This design was run with a modified .lib file in place of the original IHP SG13G2 PDK's. Gate delays, capacitances and power were changed (see the excerpt below), so these are not the results of the original IHP SG13G2. The PDK's .lef, .gds and wire RC files are unchanged.

## src/rtl/regf_arbiter.sv

```systemverilog
// regf_arbiter: two-requester round-robin arbiter and access sequencer
// for the shared register file. Requester 0 is the I2C slave controller,
// requester 1 the local/debug port. One access at a time is issued to the
// register file. Read data is captured after ACCESS_LAT cycles and handed
// back with a one-cycle done pulse. Every output is a register.
module regf_arbiter #(
    parameter int DATA_WIDTH = 8,
    parameter int ADDR_WIDTH = 4,
    parameter int ACCESS_LAT = 1
) (
    input  logic                  clk,
    input  logic                  rst_n,

    input  logic                  req0_valid,
    input  logic                  req0_rw,
    input  logic [ADDR_WIDTH-1:0] req0_addr,
    input  logic [DATA_WIDTH-1:0] req0_wdata,
    output logic                  req0_ready,
    output logic                  req0_done,
    output logic [DATA_WIDTH-1:0] req0_rdata,

    input  logic                  req1_valid,
    input  logic                  req1_rw,
    input  logic [ADDR_WIDTH-1:0] req1_addr,
    input  logic [DATA_WIDTH-1:0] req1_wdata,
    output logic                  req1_ready,
    output logic                  req1_done,
    output logic [DATA_WIDTH-1:0] req1_rdata,

    output logic                  out_regf_req,
    output logic                  out_regf_rw,
    output logic [ADDR_WIDTH-1:0] out_regf_addr,
    output logic [DATA_WIDTH-1:0] out_regf_write_data,
    input  logic [DATA_WIDTH-1:0] regf_read_data,

    output logic                  busy,
    output logic                  last_grant
);

    // ACCESS_LAT outside 1..15 is illegal; clamping keeps the wait counter
    // from wrapping if a bad value slips through.
    localparam logic [3:0] LAT_LOAD = (ACCESS_LAT < 1)  ? 4'd1  :
                                      (ACCESS_LAT > 15) ? 4'd15 :
                                      4'(ACCESS_LAT);

    typedef enum logic [1:0] {
        ST_IDLE  = 2'd0,
        ST_ISSUE = 2'd1,
        ST_WAIT  = 2'd2,
        ST_DONE  = 2'd3
    } state_t;

    state_t state_q, state_d;

    logic       ptr_q,   ptr_d;      // requester favoured on a tie
    logic       grant_q, grant_d;    // requester owning the current access
    logic [3:0] cnt_q,   cnt_d;      // remaining WAIT cycles

    logic any_req;
    logic pick;

    logic                  req0_ready_d, req1_ready_d;
    logic                  req0_done_d,  req1_done_d;
    logic [DATA_WIDTH-1:0] req0_rdata_d, req1_rdata_d;
    logic                  regf_req_d,   regf_rw_d;
    logic [ADDR_WIDTH-1:0] regf_addr_d;
    logic [DATA_WIDTH-1:0] regf_wdata_d;
    logic                  busy_d,       last_grant_d;

    // Round-robin pick: pointer breaks ties, a lone requester always wins
    always_comb begin
        any_req = req0_valid | req1_valid;
        pick    = (req0_valid & req1_valid) ? ptr_q : req1_valid;
    end

    // State register
    always_ff @(posedge clk) begin
        if (!rst_n) begin
            state_q <= ST_IDLE;
        end else begin
            state_q <= state_d;
        end
    end

    // Next-state logic: IDLE -> ISSUE -> WAIT (ACCESS_LAT cycles) -> DONE
    always_comb begin
        state_d = state_q;
        case (state_q)
            ST_IDLE:  if (any_req) state_d = ST_ISSUE;
            ST_ISSUE: state_d = ST_WAIT;
            ST_WAIT:  if (cnt_q <= 4'd1) state_d = ST_DONE;
            ST_DONE:  state_d = ST_IDLE;
            default:  state_d = ST_IDLE;
        endcase
    end

    // Output logic: computes next values of every registered output so that
    // each pulse lands in the cycle of the state it belongs to
    always_comb begin
        ptr_d        = ptr_q;
        grant_d      = grant_q;
        cnt_d        = cnt_q;
        req0_ready_d = 1'b0;
        req1_ready_d = 1'b0;
        req0_done_d  = 1'b0;
        req1_done_d  = 1'b0;
        req0_rdata_d = req0_rdata;
        req1_rdata_d = req1_rdata;
        regf_req_d   = 1'b0;
        regf_rw_d    = out_regf_rw;
        regf_addr_d  = out_regf_addr;
        regf_wdata_d = out_regf_write_data;
        last_grant_d = last_grant;
        busy_d       = (state_d != ST_IDLE);

        case (state_q)
            ST_IDLE: begin
                if (any_req) begin
                    // Fields go straight into the regf output registers and
                    // hold there until the next grant.
                    grant_d      = pick;
                    last_grant_d = pick;
                    regf_req_d   = 1'b1;
                    regf_rw_d    = pick ? req1_rw    : req0_rw;
                    regf_addr_d  = pick ? req1_addr  : req0_addr;
                    regf_wdata_d = pick ? req1_wdata : req0_wdata;
                    req0_ready_d = ~pick;
                    req1_ready_d = pick;
                end
            end
            ST_ISSUE: begin
                cnt_d = LAT_LOAD;
            end
            ST_WAIT: begin
                cnt_d = cnt_q - 4'd1;
                if (cnt_q <= 4'd1) begin
                    req0_done_d = ~grant_q;
                    req1_done_d = grant_q;
                    if (out_regf_rw) begin
                        if (grant_q) begin
                            req1_rdata_d = regf_read_data;
                        end else begin
                            req0_rdata_d = regf_read_data;
                        end
                    end
                end
            end
            ST_DONE: begin
                ptr_d = ~grant_q;
            end
            default: ;
        endcase
    end

    // Output and datapath registers
    always_ff @(posedge clk) begin
        if (!rst_n) begin
            ptr_q               <= 1'b0;
            grant_q             <= 1'b0;
            cnt_q               <= '0;
            req0_ready          <= 1'b0;
            req1_ready          <= 1'b0;
            req0_done           <= 1'b0;
            req1_done           <= 1'b0;
            req0_rdata          <= '0;
            req1_rdata          <= '0;
            out_regf_req        <= 1'b0;
            out_regf_rw         <= 1'b0;
            out_regf_addr       <= '0;
            out_regf_write_data <= '0;
            busy                <= 1'b0;
            last_grant          <= 1'b0;
        end else begin
            ptr_q               <= ptr_d;
            grant_q             <= grant_d;
            cnt_q               <= cnt_d;
            req0_ready          <= req0_ready_d;
            req1_ready          <= req1_ready_d;
            req0_done           <= req0_done_d;
            req1_done           <= req1_done_d;
            req0_rdata          <= req0_rdata_d;
            req1_rdata          <= req1_rdata_d;
            out_regf_req        <= regf_req_d;
            out_regf_rw         <= regf_rw_d;
            out_regf_addr       <= regf_addr_d;
            out_regf_write_data <= regf_wdata_d;
            busy                <= busy_d;
            last_grant          <= last_grant_d;
        end
    end

endmodule
```

## config.mk

```make
export PLATFORM = ihp-sg13g2
export DESIGN_NAME = regf_arbiter
export DESIGN_NICKNAME = d
export VERILOG_FILES = /design/src/rtl/regf_arbiter.sv
export SDC_FILE = /design/constraint.sdc
export NUM_CORES = 1
export LEC_CHECK = 0
export ABC_AREA = 1
export BUFFER_PORTS_ARGS = -buffer_cell sg13g2_buf_2
export CORE_UTILIZATION = 40
export CTS_CLUSTER_DIAMETER = 120
export DETAILED_ROUTE_END_ITERATION = 8
export LIB_FILES = /design/modified/sg13g2_stdcell_typ_1p20V_25C.lib
export PLACE_DENSITY = 0.73
export SYNTH_ARGS = -nofsm -noshare
export SYNTH_HDL_FRONTEND = slang
export SYNTH_SLANG_ARGS = --single-unit
```

## constraint.sdc

```tcl
create_clock -name clk -period 1.9 [get_ports clk]
set_input_delay 0.38 -clock clk [delete_from_list [all_inputs] [get_ports clk]]
set_output_delay 0.38 -clock clk [all_outputs]
set_load 0.1 [all_outputs]
```

## ihp-sg13g2_excerpts/config.mk

```make
# Excerpt of ihp-sg13g2/config.mk
# A value set with ?= is a default, which the design's own settings replace.
export DONT_USE_CELLS += \
sg13g2_lgcp_1 \
sg13g2_sighold \
sg13g2_slgcp_1 \
sg13g2_dfrbp_2
export IO_PLACER_V ?= Metal2
export IO_PLACER_H ?= Metal3
export CORE_MARGIN ?= 17.5
export PLACE_DENSITY ?= 0.65
export MIN_ROUTING_LAYER    ?= Metal2
export MAX_ROUTING_LAYER    ?= Metal5
```

## ihp-sg13g2_excerpts/tech.lef

```lef
# Excerpt of ihp-sg13g2/lef/sg13g2_tech.lef
LAYER Metal2
  TYPE ROUTING ;
  DIRECTION VERTICAL ;
  PITCH 0.48 ;
  WIDTH 0.20 ;
END Metal2
LAYER Metal3
  TYPE ROUTING ;
  DIRECTION HORIZONTAL ;
  PITCH 0.42 ;
  WIDTH 0.20 ;
END Metal3
LAYER Metal4
  TYPE ROUTING ;
  DIRECTION VERTICAL ;
  PITCH 0.48 ;
  WIDTH 0.20 ;
END Metal4
LAYER Metal5
  TYPE ROUTING ;
  DIRECTION HORIZONTAL ;
  PITCH 0.42 ;
  WIDTH 0.20 ;
END Metal5
# Excerpt of ihp-sg13g2/lef/sg13g2_stdcell.lef
SITE CoreSite
  CLASS CORE ;
  SIZE 0.48 BY 3.78 ;
END CoreSite
```

## ihp-sg13g2_excerpts/setRC.tcl

```tcl
# Excerpt of ihp-sg13g2/setRC.tcl
# kohm/um and pF/um, for estimates until the routed wires are extracted.
set_layer_rc -layer Metal2 -resistance 2.53519E-03 -capacitance 1.69121E-04
set_layer_rc -layer Metal3 -resistance 1.54329E-03 -capacitance 1.82832E-04
set_layer_rc -layer Metal4 -resistance 6.31424E-04 -capacitance 1.66454E-04
set_layer_rc -layer Metal5 -resistance 6.84051E-04 -capacitance 8.57431E-05
set_wire_rc -signal -resistance 2.07259E-03 -capacitance 1.73072E-04
set_wire_rc -clock -resistance 2.48603E-03 -capacitance 1.44812E-04
```

## ihp-sg13g2_excerpts/modified/cells.lib

```liberty
/* Modified .lib (not the original IHP SG13G2 values) */
/* An excerpt, not the whole library; the values are the modified ones that the flow read. It holds,
   for a selection of cell families, the type with the most total area after synthesis (run 1). It
   also covers part of the worst setup path after layout (run 1). Some of that path's arcs have
   their delay table, with only the index points near the path's slews and loads. The other tables
   are samples, cut to their first index points. Other cells, attributes and tables are omitted. */
/* /design/modified/sg13g2_stdcell_typ_1p20V_25C.lib (modified) */
library (sg13g2_stdcell_typ_1p20V_25C) {
  delay_model : table_lookup;
  capacitive_load_unit (1,pf);
  leakage_power_unit : "1pW";
  time_unit : "1ns";
  voltage_unit : "1V";
  nom_voltage : 1.2;
  power_lut_template (POWER_7x7ds1) {
    variable_1 : input_transition_time;
    variable_2 : total_output_net_capacitance;
  }
  lu_table_template (TIMING_DELAY_7x7ds1) {
    variable_1 : input_net_transition;
    variable_2 : total_output_net_capacitance;
  }
  power_lut_template (passive_POWER_7x1ds1) {
    variable_1 : input_transition_time;
  }
  cell (sg13g2_a21oi_1) {
    area : 9.072;
    cell_leakage_power : 130.504;
    pin (Y) {
      direction : "output";
      function : "!((A1*A2)+B1)";
      timing () {
        related_pin : "A2";
        timing_sense : negative_unate;
        timing_type : combinational;
        cell_fall (TIMING_DELAY_7x7ds1) {
          index_1 ("0.0966, 0.174");
          index_2 ("0.001, 0.0234");
          values ( \
            "0.0732505, 0.177339", \
            "0.0923705, 0.210002" \
          );
        }
      }
      internal_power () {
        related_pin : "B1";
        rise_power (POWER_7x7ds1) {
          index_1 ("0.0186, 0.0966");
          index_2 ("0.001, 0.0234, 0.039");
          values ( \
            "0.00233707, 0.00280336, 0.00276035", \
            "0.00227512, 0.00254401, 0.00259406" \
          );
        }
      }
    }
    pin (A1) {
      direction : "input";
      capacitance : 0.0030742;
    }
    pin (A2) {
      direction : "input";
      capacitance : 0.00311048;
    }
    pin (B1) {
      direction : "input";
      capacitance : 0.00293586;
    }
  }
  cell (sg13g2_and2_1) {
    area : 9.072;
    cell_leakage_power : 136.234;
    pin (X) {
      direction : "output";
      function : "(A*B)";
      timing () {
        related_pin : "A";
        timing_sense : positive_unate;
        timing_type : combinational;
        cell_rise (TIMING_DELAY_7x7ds1) {
          index_1 ("0.0186, 0.0966, 0.174");
          index_2 ("0.001, 0.0234");
          values ( \
            "0.0841978, 0.171554", \
            "0.125079, 0.213671", \
            "0.151906, 0.241548" \
          );
        }
      }
    }
    pin (A) {
      direction : "input";
      capacitance : 0.00211032;
    }
    pin (B) {
      direction : "input";
      capacitance : 0.00210498;
    }
  }
  cell (sg13g2_buf_8) {
    area : 23.5872;
    cell_leakage_power : 845.082;
    pin (X) {
      direction : "output";
      function : "A";
      timing () {
        related_pin : "A";
        timing_sense : positive_unate;
        timing_type : combinational;
        cell_rise (TIMING_DELAY_7x7ds1) {
          index_1 ("0.0186, 0.0966, 0.174");
          index_2 ("0.001, 0.1872, 0.312");
          values ( \
            "0.0664858, 0.153166, 0.205368", \
            "0.111477, 0.199557, 0.251581", \
            "0.140748, 0.231165, 0.283077" \
          );
        }
      }
    }
    pin (A) {
      direction : "input";
      capacitance : 0.0071096;
    }
  }
  cell (sg13g2_dfrbpq_1) {
    area : 48.9888;
    cell_leakage_power : 536.042;
    pin (Q) {
      direction : "output";
      function : "IQ";
      timing () {
        related_pin : "CLK";
        timing_sense : non_unate;
        timing_type : rising_edge;
        cell_fall (TIMING_DELAY_7x7ds1) {
          index_1 ("0.0186, 0.0966");
          index_2 ("0.001, 0.0234");
          values ( \
            "0.143485, 0.19448", \
            "0.178461, 0.229573" \
          );
        }
      }
    }
    pin (CLK) {
      direction : "input";
      capacitance : 0.00279738;
      internal_power () {
        rise_power (passive_POWER_7x1ds1) {
          index_1 ("0.0186, 0.0966, 0.174");
          values ( \
            "0.0140294, 0.0135388, 0.0135724" \
          );
        }
      }
    }
    pin (D) {
      direction : "input";
      capacitance : 0.00143382;
    }
    pin (RESET_B) {
      direction : "input";
      capacitance : 0.00513753;
    }
    ff (IQ,IQN) {
      clear : "RESET_B'";
      clocked_on : "CLK";
      next_state : "D";
    }
  }
  cell (sg13g2_inv_1) {
    area : 5.4432;
    cell_leakage_power : 71.1936;
    pin (Y) {
      direction : "output";
      function : "!(A)";
    }
    pin (A) {
      direction : "input";
      capacitance : 0.00278143;
    }
  }
  cell (sg13g2_inv_2) {
    area : 7.2576;
    pin (Y) {
      direction : "output";
      function : "!(A)";
      timing () {
        related_pin : "A";
        timing_sense : negative_unate;
        timing_type : combinational;
        cell_rise (TIMING_DELAY_7x7ds1) {
          index_1 ("0.0186, 0.0966");
          index_2 ("0.001, 0.0468, 0.078");
          values ( \
            "0.0266439, 0.12561, 0.190048", \
            "0.0501586, 0.188807, 0.255829" \
          );
        }
      }
    }
    pin (A) {
      direction : "input";
      capacitance : 0.00550463;
    }
  }
  cell (sg13g2_nand2_1) {
    area : 7.2576;
    cell_leakage_power : 63.3716;
    pin (Y) {
      direction : "output";
      function : "!(A*B)";
      timing () {
        related_pin : "A";
        timing_sense : negative_unate;
        timing_type : combinational;
        cell_rise (TIMING_DELAY_7x7ds1) {
          index_1 ("0.174, 0.3294, 0.6408, 1.263");
          index_2 ("0.001, 0.0234");
          values ( \
            "0.0639316, 0.192703", \
            "0.0794552, 0.254508", \
            "0.0970797, 0.344241", \
            "0.113822, 0.458646" \
          );
        }
        cell_fall (TIMING_DELAY_7x7ds1) {
          index_1 ("0.0186, 0.0966, 0.174");
          index_2 ("0.001, 0.0234");
          values ( \
            "0.0355762, 0.146488", \
            "0.0624588, 0.195407", \
            "0.0776118, 0.237414" \
          );
        }
      }
      internal_power () {
        related_pin : "B";
        rise_power (POWER_7x7ds1) {
          index_1 ("0.0186, 0.0966");
          index_2 ("0.001, 0.0234, 0.039");
          values ( \
            "0.00161125, 0.00173311, 0.00171273", \
            "0.00148524, 0.00162067, 0.00162496" \
          );
        }
      }
    }
    pin (A) {
      direction : "input";
      capacitance : 0.00314566;
    }
    pin (B) {
      direction : "input";
      capacitance : 0.00324615;
    }
  }
  cell (sg13g2_nand4_1) {
    area : 10.8864;
    pin (Y) {
      direction : "output";
      function : "!(A*B*C*D)";
      timing () {
        related_pin : "A";
        timing_sense : negative_unate;
        timing_type : combinational;
        cell_fall (TIMING_DELAY_7x7ds1) {
          index_1 ("0.0966, 0.174");
          index_2 ("0.0234, 0.039");
          values ( \
            "0.318011, 0.463109", \
            "0.357239, 0.50325" \
          );
        }
      }
    }
    pin (A) {
      direction : "input";
      capacitance : 0.00312942;
    }
    pin (B) {
      direction : "input";
      capacitance : 0.00328127;
    }
    pin (C) {
      direction : "input";
      capacitance : 0.00330169;
    }
    pin (D) {
      direction : "input";
      capacitance : 0.00326928;
    }
  }
  cell (sg13g2_nor2_1) {
    area : 7.2576;
    cell_leakage_power : 131.019;
    pin (Y) {
      direction : "output";
      function : "!(A+B)";
    }
    pin (A) {
      direction : "input";
      capacitance : 0.00294946;
    }
    pin (B) {
      direction : "input";
      capacitance : 0.00283149;
    }
  }
  cell (sg13g2_nor2b_2) {
    area : 12.7008;
    pin (Y) {
      direction : "output";
      function : "!(A+!B_N)";
      timing () {
        related_pin : "A";
        timing_sense : negative_unate;
        timing_type : combinational;
        cell_rise (TIMING_DELAY_7x7ds1) {
          index_1 ("0.0186, 0.0966, 0.174");
          index_2 ("0.001, 0.0468");
          values ( \
            "0.0439323, 0.238693", \
            "0.0733666, 0.289207", \
            "0.0882356, 0.337225" \
          );
        }
      }
    }
    pin (A) {
      direction : "input";
      capacitance : 0.0055015;
    }
    pin (B_N) {
      direction : "input";
      capacitance : 0.00260006;
    }
  }
  cell (sg13g2_o21ai_1) {
    area : 9.072;
    cell_leakage_power : 136.771;
    pin (Y) {
      direction : "output";
      function : "!((A1+A2)*B1)";
      timing () {
        related_pin : "A1";
        timing_sense : negative_unate;
        timing_type : combinational;
        cell_rise (TIMING_DELAY_7x7ds1) {
          index_1 ("0.0186, 0.0966");
          index_2 ("0.001, 0.0234, 0.039");
          values ( \
            "0.0989254, 0.330968, 0.489856", \
            "0.141115, 0.378927, 0.538235" \
          );
        }
      }
    }
    pin (A1) {
      direction : "input";
      capacitance : 0.0034727;
    }
    pin (A2) {
      direction : "input";
      capacitance : 0.00344082;
    }
    pin (B1) {
      direction : "input";
      capacitance : 0.00330592;
    }
  }
  cell (sg13g2_tiehi) {
    area : 7.2576;
    cell_leakage_power : 94.6477;
    pin (L_HI) {
      direction : "output";
      function : "1";
    }
  }
}
```

(results with the modified .lib)
Yosys cells after proc, flatten, opt, wreduce, memory -nomap -nowiden --
Cells that the tools add are included.
Cells by class: add/subtract/negate cells 1, magnitude comparators 1, eq/ne operators 3, muxes and demuxes 9, bitwise operators 4, reduce and logical (&&, ||, !) cells 9
Operator list (count):
- two-way mux 8 bit | 1
- case mux 2 bit (4 select lines) | 1
- case mux 4 bit (2 select lines) | 1
- AND reduction 4 bit | 2
- AND reduction 3 bit | 2
- == test 2 bit (second input constant) | 2
- less-or-equal comparator 4 x 1 -> 1 bit (second input constant) | 1
- two-way mux 2 bit | 2
- two-way mux 4 bit | 1
- AND reduction 2 bit | 2
- nonzero test 2 bit | 2
- subtractor 4 x 1 -> 4 bit (second input constant) | 1
- two-way mux 1 bit | 3
- == test 2 x 1 -> 1 bit (second input constant) | 1
- zero test 2 bit | 1
- inverter 1 bit | 2
- AND 1 bit | 1
- OR 1 bit | 1
Storage, ports and cells: register bits 43, input port bits 38

Longest topological paths before layout --
Gate-level depths: netlist (run 1).
depth in word-level cells 4, depth in mapped cells 7, mapped depth without buffers 6

Worst setup path before layout (run 1) --
OpenSTA, ideal clock, no wires.
path kind register to register, start point register out_regf_rw, end point register req1_rdata[0], library setup time 0.119 ns, arrival time 1.168 ns, slack 0.614 ns, cell stages (with the launch flop) 5, path buffers 2, clock period less this slack 1.286 ns, cell sequence dfrbpq_1 buf_1 buf_1 nand4_1 a21oi_1
On the way: longest elaborated chain between the ends 1
Ends and longest elaborated chain:
- from (decl) | line 31 | output logic out_regf_rw,
- from (signal assigned) | line 184 | out_regf_rw <= regf_rw_d;
- AND reduction 4 bit (no line)
- to (signal assigned) | line 182 | req1_rdata <= req1_rdata_d;
- to (decl) | line 28 | output logic [DATA_WIDTH-1:0] req1_rdata,
Every way passes these cells. A chain may end at the register's enable or synchronous reset.

Final worst setup path (run 1) --
start point register state_q[0], end point register req0_rdata[5]
On the way: longest elaborated chain between the ends 2
Ends and longest elaborated chain:
- from (decl) | line 53 | state_t state_q, state_d;
- from (signal assigned) | line 81 | state_q <= state_d;
- == test 2 bit | line 116 | case (state_q)
- AND reduction 4 bit (no line)
- to (signal assigned) | line 181 | req0_rdata <= req0_rdata_d;
- to (decl) | line 20 | output logic [DATA_WIDTH-1:0] req0_rdata,
Every way passes these cells.

Use of the excerpt's cells after synthesis (run 1) --
Instances and area:
- dfrbpq_1 | count 43, area 2106.5 um2
- a21oi_1 | count 38, area 344.7 um2
- nand2_1 | count 38, area 275.8 um2
- nand4_1 | count 18, area 196.0 um2
- o21ai_1 | count 15, area 136.1 um2
- buf_8 | count 3, area 70.8 um2
- inv_1 | count 10, area 54.4 um2
- nor2_1 | count 6, area 43.5 um2
- nor2b_2 | count 2, area 25.4 um2
- and2_1 | count 1, area 9.1 um2
- inv_2 | count 1, area 7.3 um2
- tiehi | count 1, area 7.3 um2
- other types (11) | count 35, area 375.6 um2
- all cells | count 211, area 3652.4 um2

Cell delays on the worst setup path of the routed design (run 1) --
With extracted wires. A load is pins plus wire; the timer also models wire resistance, so a delay can differ from the table's value at that load.
Launch: path kind register to register, launch clock arrival 0.2688 ns
Arc by arc:
- dfrbpq_1 | pins CLK->Q, transitions rise->fall, input wire delay 0.0000 ns, slew at the input 0.0534 ns, fanout 4, load 0.0225 pF, cell delay 0.2079 ns, output arrival 0.4767 ns
- inv_2 | pins A->Y, transitions fall->rise, input wire delay 0.0002 ns, slew at the input 0.0711 ns, fanout 3, load 0.0125 pF, cell delay 0.0740 ns, output arrival 0.5509 ns
- nand2_1 | pins A->Y, transitions rise->fall, input wire delay 0.0001 ns, slew at the input 0.0602 ns, fanout 3, load 0.0136 pF, cell delay 0.1189 ns, output arrival 0.6698 ns
- nor2b_2 | pins A->Y, transitions fall->rise, input wire delay 0.0001 ns, slew at the input 0.1093 ns, fanout 4, load 0.0175 pF, cell delay 0.1554 ns, output arrival 0.8253 ns
- nand4_1 | pins A->Y, transitions rise->fall, input wire delay 0.0002 ns, slew at the input 0.1411 ns, fanout 8, load 0.0368 pF, cell delay 0.4655 ns, output arrival 1.2909 ns
- nand2_1 | pins A->Y, transitions fall->rise, input wire delay 0.0004 ns, slew at the input 0.4986 ns, fanout 1, load 0.0054 pF, cell delay 0.1309 ns, output arrival 1.4222 ns
- a21oi_1 | pins A2->Y, transitions rise->fall, input wire delay 0.0001 ns, slew at the input 0.1208 ns, fanout 1, load 0.0040 pF, cell delay 0.0940 ns, output arrival 1.5163 ns
End of the path: arrival time 1.5163 ns, required time 2.0602 ns, slack 0.5439 ns

(results with the modified .lib)
==> impl_metrics.tcl, run 1 <==
set metrics [dict create \
    outcome "completed" \
    routedWlPerCell_um 21.3 \
    grt_max_degree 9 \
    timing.final.max_slew_violations 0 \
    route.detailed.drc 0 \
    r2r_slack_ns 0.54 \
    clkPwrFrac 0.136 \
    std_cell_rows 24 \
    vias 1721 \
    htreeDepth 3 \
    r2r_cells 6 \
    p_total_mw 2.71 \
    hold_end "out_regf_addr[1]" \
    grt-ovfl-total 0 \
    yosysMostFrequentCell "dfrbpq_1" \
    synthTopCellsByArea "dfrbpq_1, a21oi_1, nand2_1, nand4_1, a21oi_2" \
    hpwl_um 5980 \
    die_area_um2 17000 \
    finalInstanceArea_um2 4740 \
    drt-pass1-iter-count 4 \
    post-route-period-util 0.714 \
    synthCells 211 \
    final.min_clock_period_ns 1.36 \
    r2r_end "req0_rdata[5]" \
    track_usage 0.0590 \
    grt_pass1_wl_um 11200 \
    metal4WireLength_um 59 \
    synthMuxAreaShare 0 \
    synth-compound-area-share 0.171 \
    arrival_ns 1.52 \
    synth_xor_xnor_area_share 0 \
    area_growth_pct 29.9 \
    start_util 0.424 \
    crit_fanout 8 \
    drive_above_1_share 0.294 \
    slew_headroom 0.801 \
    route.metal3.wl_um 3700 \
    vias_per_cell 5.02 \
    synth_simple_gate_area_frac 0.185 \
    routed_wl_um 7290 \
    netlist_area_um2 3650 \
    clock_skew_ns 0.00501 \
    whs_path_depth 3 \
    fp.coreArea_um2 8620 \
    max-clock-path-buffers 2 \
    gp_congestion 0.561 \
    ctsResizeCount 0 \
    synth_cell_types 23 \
    postCtsHoldBufs 0 \
    utilization 0.550 \
    vdd_ir_drop_max_uv 11600 \
    fmax_mhz 737 \
    port_buffers 73 \
    hold_viol_final 0 \
    postRouteAntennaNets 0 \
    ys_seq_area_frac 0.577 \
    n_tap_cell 0 \
    die_x_um 131 \
    metal2_length_um 3530 \
    tightest_slew_ns 0.499 \
    numCtsBuffers 9 \
    power_switching_share 0.254 \
    setup_slack_ns 0.544 \
    cts_sinks 43 \
    yosysTopAreaCellShare 0.577 \
    intPower_mw 2.02 \
    drt_iter0_markers 112 \
    multi_input_area_um2 1300 \
    antenna_cells 0 \
    synth_common_cells "dfrbpq_1, a21oi_1, nand2_1" \
    rr_startpoint "state_q[0]" \
    crit_path_start_kind "flop" \
    final-seq-area_um2 2110 \
    setup.worst_path.class "flop to flop" \
    hp-class "primary input to flop" \
    yosys.area.top_type "dfrbpq_1" \
    leakagePower_nw 398 \
    ys.flop_type "dfrbpq_1" \
    yosysWarnings 1 \
    fin_nets 378 \
    ys_seq_elements 43 \
    endpoint_kind "flop" \
    rsz0062_at_grt "false" \
    place_area_um2 4590 \
    insertion_delay_ns 0.27 \
    cts_tree "done" \
    min-delay-start "req0_addr[1]" \
    pre_cts_slack_ns 0.299 \
    setup_violations 0 \
    tns_ns 0 \
    die_y_um 131 \
    clockRootBuffer "buf_4" \
    p_comb_frac 0.214 \
    p_sw_uw 689 \
    path_clk_slew_ns 0.05 \
    post-cts-setup-buffer-count 0 \
    drv_cap 0 \
    synth_comb_area_leader "simple AND/OR/NAND/NOR gates" \
    synth_area_per_cell_um2 17.3 \
    cellPowerDensity_nw_per_um2 571 \
    first_global_vias 1826 \
    grt_antenna_before_repair 0 \
    crit_required_ns 2.06 \
    sequentialPowerShare 0.650 \
    io_pins 74 \
    drv_fanout 0 \
    fillCellCount 505 \
]
kinds of logic after synthesis:
group	after synthesis
flops	43
simple gates	77
other cells	1
buf+inv	27
compound gates	63
critical path, cell delays in order, from the launching register on:
cell and delay [ns]:
dfrbpq_1 0.21, inv_2 0.07, nand2_1 0.12, nor2b_2 0.16, nand4_1 0.47, nand2_1 0.13, a21oi_1 0.09
power groups by stage:
stage          logic (mW)  registers, mW  clock network (mW)
2_1_floorplan       0.218           2.03                   0
4_1_cts             0.582           1.76               0.384
3_5_place_dp        0.581           1.79                   0
5_1_grt             0.621           1.77               0.424
6_report            0.581           1.76               0.367
3_3_place_gp        0.574           1.79                   0
registers in the layout, summed over array words and instances (netlist names), 2 cells and up:
register,count
out_regf_write_data,8
req0_rdata,8
req1_rdata,8
cnt_q,4
out_regf_addr,4
state_q,2
metal layers:
| layer | share of wire | global-route usage | vias to the layer above |
|---|---|---|---|
| Metal3 | 0.51 | 0.104 | 22 |
| Metal2 | 0.48 | 0.135 | 723 |
| Metal1 | - | - | 976 |
| Metal5 | 0 | 0 | - |
| Metal4 | 0.0081 | 0 | 0 |
stage by stage:
step	hold WS (ns)	cells
after global routing	0.283	343
final	0.299	343
after global placement	0.288	329
after CTS	0.291	343
after floorplan	0.290	253
after detailed placement	0.290	329
cell usage in the layout, fill, tap and decap left out:
master    netlist  layout
buf_4           0       9
nand2_2         1       1
o21ai_1        15      15
a21oi_1        38      38
nor2_2          3       3
buf_1           9      18
inv_1          10      15
and2_1          1       1
buf_2           3      73
inv_4           1       1
nand2b_1        2       2
nor2_1          6       6
nand3_1         3       3
tiehi           1      43
nand3b_1        1       1
nor3_1          1       1
inv_2           1       1
nor3_2          1       1
nand2_1        38      38
a21oi_2        10      10
nand4_1        18      18
dfrbpq_1       43      43
nor2b_2         2       2
how the worst max path moves through the flow:
stage | start | endpoint
4_1_cts | state_q[0] | req0_rdata[5]
2_1_floorplan | out_regf_rw | req1_rdata[0]
3_5_place_dp | req0_valid | out_regf_write_data[7]
5_1_grt | state_q[0] | req0_rdata[2]
3_3_place_gp | req0_valid | out_regf_addr[0]
6_report | state_q[0] | req0_rdata[5]
area by class of cell:
class | count | share of cell area
Clock inverter | 5 | 0.00574
Tie cell | 43 | 0.0658
Multi-Input combinational cell | 140 | 0.275
Inverter | 12 | 0.0153
Clock buffer | 9 | 0.0275
Timing Repair Buffer | 91 | 0.167
Sequential cell | 43 | 0.444
(Power assumes the default switching activity.)
==> inputs of run 2 (changes only) <==
==> constraint.sdc (replaced) <==
create_clock -name clk -period 1.25 [get_ports clk]
set_input_delay 0.25 -clock clk [delete_from_list [all_inputs] [get_ports clk]]
set_output_delay 0.25 -clock clk [all_outputs]
set_load 0.1 [all_outputs]
(results with the modified .lib)
==> run 2 against run 1 <==
Compared with the run above: routed wire length is 2.2% higher; via count is 2.6% higher; register-to-register slack worse by 0.41 ns; utilization is 0.67 points higher; clock-buffer cell count stayed put; critical path depth is 1 higher; critical path type unchanged; maximum frequency is 21% higher.
==> impl_metrics.tcl, run 2 (same netlist as run 1, synthesis figures left out) <==
set metrics [dict create \
    cts_sinks 43 \
    cellPowerDensity_nw_per_um2 861 \
    final_common_cell "buf_2" \
    endpoint_kind "flop" \
    grt_pass1_wl_um 11900 \
    crit_fanout 8 \
    drt_iter0_markers 79 \
    io_pins 74 \
    std_cell_rows 24 \
    postRouteAntennaNets 0 \
    numCtsBuffers 9 \
    hold_viol_final 0 \
    grt_antenna_before_repair 0 \
    drv_cap 0 \
    drt-pass1-iter-count 4 \
    slew_headroom 0.885 \
    route.detailed.drc 0 \
    die_area_um2 17000 \
    cts_tree "done" \
    place_area_um2 4640 \
    placed_cells 335 \
    setup_violations 0 \
    arrival_ns 1.27 \
    drv_fanout 0 \
    clockRootBuffer "buf_4" \
    antenna_cells 0 \
    leakagePower_nw 388 \
    port_buffers 73 \
    routedWlPerCell_um 21.4 \
    timing.final.max_slew_violations 0 \
    hp-class "primary input to flop" \
    vias_per_cell 5.06 \
    outcome "completed" \
    first_global_vias 1961 \
    area_growth_pct 31.5 \
    insertion_delay_ns 0.26 \
    grt-ovfl-total 0 \
    n_tap_cell 0 \
    fillCellCount 511 \
    final_cell_mix "buf_2, tiehi, dfrbpq_1" \
    gp_congestion 0.547 \
    fp.coreArea_um2 8620 \
    fin_cells 349 \
    post-route-period-util 0.894 \
    final.min_clock_period_ns 1.12 \
    fin_nets 384 \
    hpwl_um 6170 \
    max-clock-path-buffers 2 \
    die_y_um 131 \
    htreeDepth 3 \
    setup_slack_ns 0.133 \
    fmax_mhz 895 \
    rsz0062_at_grt "false" \
    track_usage 0.0625 \
    vias 1766 \
    tns_ns 0 \
    routed_wl_um 7450 \
    setup.worst_path.class "flop to flop" \
    grt_max_degree 9 \
    tightest_slew_ns 0.288 \
    vdd_ir_drop_max_uv 15800 \
    pre_cts_slack_ns 0.0119 \
    crit_path_start_kind "flop" \
    post-cts-setup-buffer-count 0 \
    p_total_mw 4.14 \
    r2r_slack_ns 0.13 \
    path_clk_slew_ns 0.05 \
    clock_skew_ns 0.00477 \
    postCtsHoldBufs 0 \
    reg_top3 "out_regf_write_data (8), req0_rdata (8), req1_rdata (8)" \
    start_util 0.424 \
    crit_required_ns 1.40 \
    finalInstanceArea_um2 4800 \
    drive_above_1_share 0.312 \
    die_x_um 131 \
]
run 2: changes by cell type in the layout (fill, tap and decap cells not counted):
| cell | before | now |
|---|---|---|
| buf_1 | 18 | 17 |
| buf_2 | 73 | 80 |
| dfrbpq_1 | 43 | 42 |
| dfrbpq_2 | 0 | 1 |
run 2: critical path, stage by stage, from the launching register on:
cell	delay, ns
dfrbpq_1	0.21
inv_2	0.07
nand2_1	0.12
nor2b_2	0.16
nand4_1	0.13
buf_2	0.18
nand2_1	0.06
a21oi_1	0.07
run 2: power breakdown:
part / switching, mW / internal [mW]
Combinational: 0.693 / 0.213
Clock: 0.289 / 0.261
Sequential: 0.0653 / 2.62
Total: 1.05 / 3.09
run 2: final timing paths:
| check | start | to | cells after the start |
|---|---|---|---|
| worst max-delay path | state_q[0] | req1_rdata[6] | 7 |
| worst min-delay path | req0_addr[2] | out_regf_addr[2] | 3 |
| worst max register to register | state_q[0] | req1_rdata[6] | 7 |
| worst min register to register | req1_rdata[2] | req1_rdata[2] | 2 |
run 2: area by class of cell:
type	count	area [µm²]	area share
Inverter	12	72.6	0.0151
Sequential cell	43	2110	0.439
Multi-Input combinational cell	140	1300	0.271
Clock buffer	9	131	0.0272
Clock inverter	5	27.2	0.00567
Tie cell	43	312	0.0650
Timing Repair Buffer	97	849	0.177
run 2: layer usage:
layer	GRT usage	wire (µm)	part of all wire	up-vias
Metal5	0	0	0	-
Metal4	0.000822	126	0.017	0
Metal3	0.109	3660	0.49	31
Metal2	0.144	3660	0.49	750
Metal1	-	-	-	985
run 2: repair_timing:
item	CTS	global route
endpoints found under the hold margin	0	0
resized for setup	0	2
endpoints found under the setup margin	0	16
run 2: metrics by stage:
step	hold slack, ns	util
after floorplan	0.290	-
after global placement	0.288	0.538
after detailed placement	0.291	0.538
after CTS	0.167	0.557
after global routing	0.163	0.557
final	0.179	0.557
==> inputs of run 3 (changes only) <==
--- a/config.mk
+++ b/config.mk
@@ -12,6 +12,7 @@
 export DETAILED_ROUTE_END_ITERATION = 8
 export LIB_FILES = /design/modified/sg13g2_stdcell_typ_1p20V_25C.lib
 export PLACE_DENSITY = 0.73
+export RECOVER_POWER = 25
 export SYNTH_ARGS = -nofsm -noshare
 export SYNTH_HDL_FRONTEND = slang
 export SYNTH_SLANG_ARGS = --single-unit
(results with the modified .lib)
==> run 3 against run 2 <==
Compared with the run above: clock power about the same; utilization is 0.34 points lower; sequential share of layout area grew 0.27 points; critical path depth unchanged; die area is the same; cell count unchanged; via count is 0.79% higher; register-to-register slack barely moved; critical path type unchanged; critical endpoint unchanged; largest cell class unchanged; largest power group unchanged; highest routed layer unchanged.
==> impl_metrics.tcl, run 3 (same netlist as run 1, synthesis figures left out) <==
set metrics [dict create \
    setup_slack_ns 0.136 \
    pre_cts_slack_ns 0.0119 \
    grt_max_degree 9 \
    hold_end "out_regf_addr[2]" \
    cp_slowest_cell "dfrbpq_1" \
    power_switching_share 0.254 \
    post-cts-setup-buffer-count 0 \
    vdd_ir_drop_max_uv 15800 \
    die_y_um 131 \
    clkPwrFrac 0.133 \
    rsz0062_at_grt "false" \
    insertion_delay_ns 0.26 \
    fin_nets 384 \
    grt-ovfl-total 0 \
    clock_skew_ns 0.00430 \
    cts_tree "done" \
    htreeDepth 3 \
    cts_sinks 43 \
    drv_cap 0 \
    final.min_clock_period_ns 1.11 \
    intPower_mw 3.08 \
    io_pins 74 \
    final_common_cell "buf_2" \
    area_growth_pct 30.7 \
    postCtsHoldBufs 0 \
    post-route-period-util 0.891 \
    numCtsBuffers 9 \
    crit_top_cell "nand2_1" \
    reg_top3 "out_regf_write_data (8), req0_rdata (8), req1_rdata (8)" \
    track_usage 0.0625 \
    die_x_um 131 \
    ctsResizeCount 0 \
    fmax_mhz 898 \
    whs_path_depth 3 \
    fp.coreArea_um2 8620 \
    std_cell_rows 24 \
    gp_congestion 0.547 \
    hold_viol_final 0 \
    r2r_end "req1_rdata[6]" \
    port_buffers 73 \
    postRouteAntennaNets 0 \
    r2r_slack_ns 0.14 \
    sequentialPowerShare 0.649 \
    grt_antenna_before_repair 0 \
    routed_wl_um 7430 \
    cpLargestDelayFamily "simple AND/OR/NAND/NOR gates" \
    slew_headroom 0.796 \
    cellPowerDensity_nw_per_um2 865 \
    crit_fanout 8 \
    cp_cell_sequence "inv_2, nand2_1, nor2b_2, nand4_1, buf_2, nand2_1, a21oi_1" \
    endpoint_kind "flop" \
    p_total_mw 4.13 \
    p_sw_mw 1.05 \
    setup_violations 0 \
    clockRootBuffer "buf_4" \
    n_tap_cell 0 \
    path_clk_slew_ns 0.05 \
    drt-pass1-iter-count 4 \
    leakagePower_nw 389 \
    timing.final.max_slew_violations 0 \
    grt_pass1_wl_um 11900 \
    tightest_slew_ns 0.512 \
    max-clock-path-buffers 2 \
    fin_hold_ws_ns 0.178 \
    drive_above_1_share 0.266 \
    crit_path_start_kind "flop" \
    arrival_ns 1.26 \
    hpwl_um 6170 \
    outcome "completed" \
    min-delay-start "req0_addr[2]" \
    r2r_cells 7 \
    crit_required_ns 1.40 \
    hp-class "primary input to flop" \
    die_area_um2 17000 \
    vias 1780 \
    rr_startpoint "state_q[0]" \
    start_util 0.424 \
    critPathBufInv 2 \
    routedWlPerCell_um 21.3 \
    tns_ns 0 \
    antenna_cells 0 \
    place_area_um2 4640 \
    route.detailed.drc 0 \
    p_comb_frac 0.217 \
    drv_fanout 0 \
    final_cell_mix "buf_2, tiehi, dfrbpq_1" \
    vias_per_cell 5.10 \
    first_global_vias 1961 \
    setup.worst_path.class "flop to flop" \
    critPathMaxStageDelay_ns 0.21 \
    finalInstanceArea_um2 4770 \
    drt_iter0_markers 96 \
]
[run 3: cell count changes in the layout (fill, tap and decap cells not counted)]
cell,change
buf_1,+16
buf_2,-16
[run 3: layer usage]
metal	track usage	vias to the layer above	routed length, µm
Metal1	-	986	-
Metal2	0.144	751	3570
Metal3	0.109	43	3660
Metal4	0.000822	0	200
Metal5	0	-	0
[run 3: worst min-delay path, stage by stage]
cell and delay (ns):
buf_2 0.07, nand2_1 0.04, a21oi_1 0.05
[run 3: how the worst max path moves through the flow]
stage | start | to | slack (ns) | cells after the start
2_1_floorplan | out_regf_rw | req1_rdata[0] | 0.12 | 4
3_3_place_gp | req0_valid | out_regf_addr[2] | 0.06 | 7
3_5_place_dp | req0_valid | out_regf_write_data[6] | 0.01 | 7
4_1_cts | state_q[0] | req1_rdata[6] | 0.08 | 7
5_1_grt | state_q[0] | req1_rdata[6] | 0.004 | 7
6_report | state_q[0] | req1_rdata[6] | 0.14 | 7
[run 3: stage by stage]
step | util | instances
2_1_floorplan | - | 253
3_5_place_dp | 0.538 | 335
4_1_cts | 0.557 | 349
6_report | 0.554 | 349
5_1_grt | 0.554 | 349
3_3_place_gp | 0.538 | 335
[run 3: power by group through the flow]
stage	clock network (mW)	logic [mW]	registers, mW
after global routing	0.626	0.965	2.69
after CTS	0.572	0.906	2.68
final	0.550	0.897	2.68
after detailed placement	0	0.903	2.72
after floorplan	0	0.332	3.09
after global placement	0	0.894	2.72
[run 3: final cells by class]
class / instances / area, µm²
clock buffers: 9 / 131
clock inverters: 5 / 27.2
fillers: 514 / 3850
inverters: 12 / 72.6
multi-input cells: 140 / 1300
flip-flops and latches: 43 / 2110
tie cells: 43 / 312
repair buffers: 97 / 820
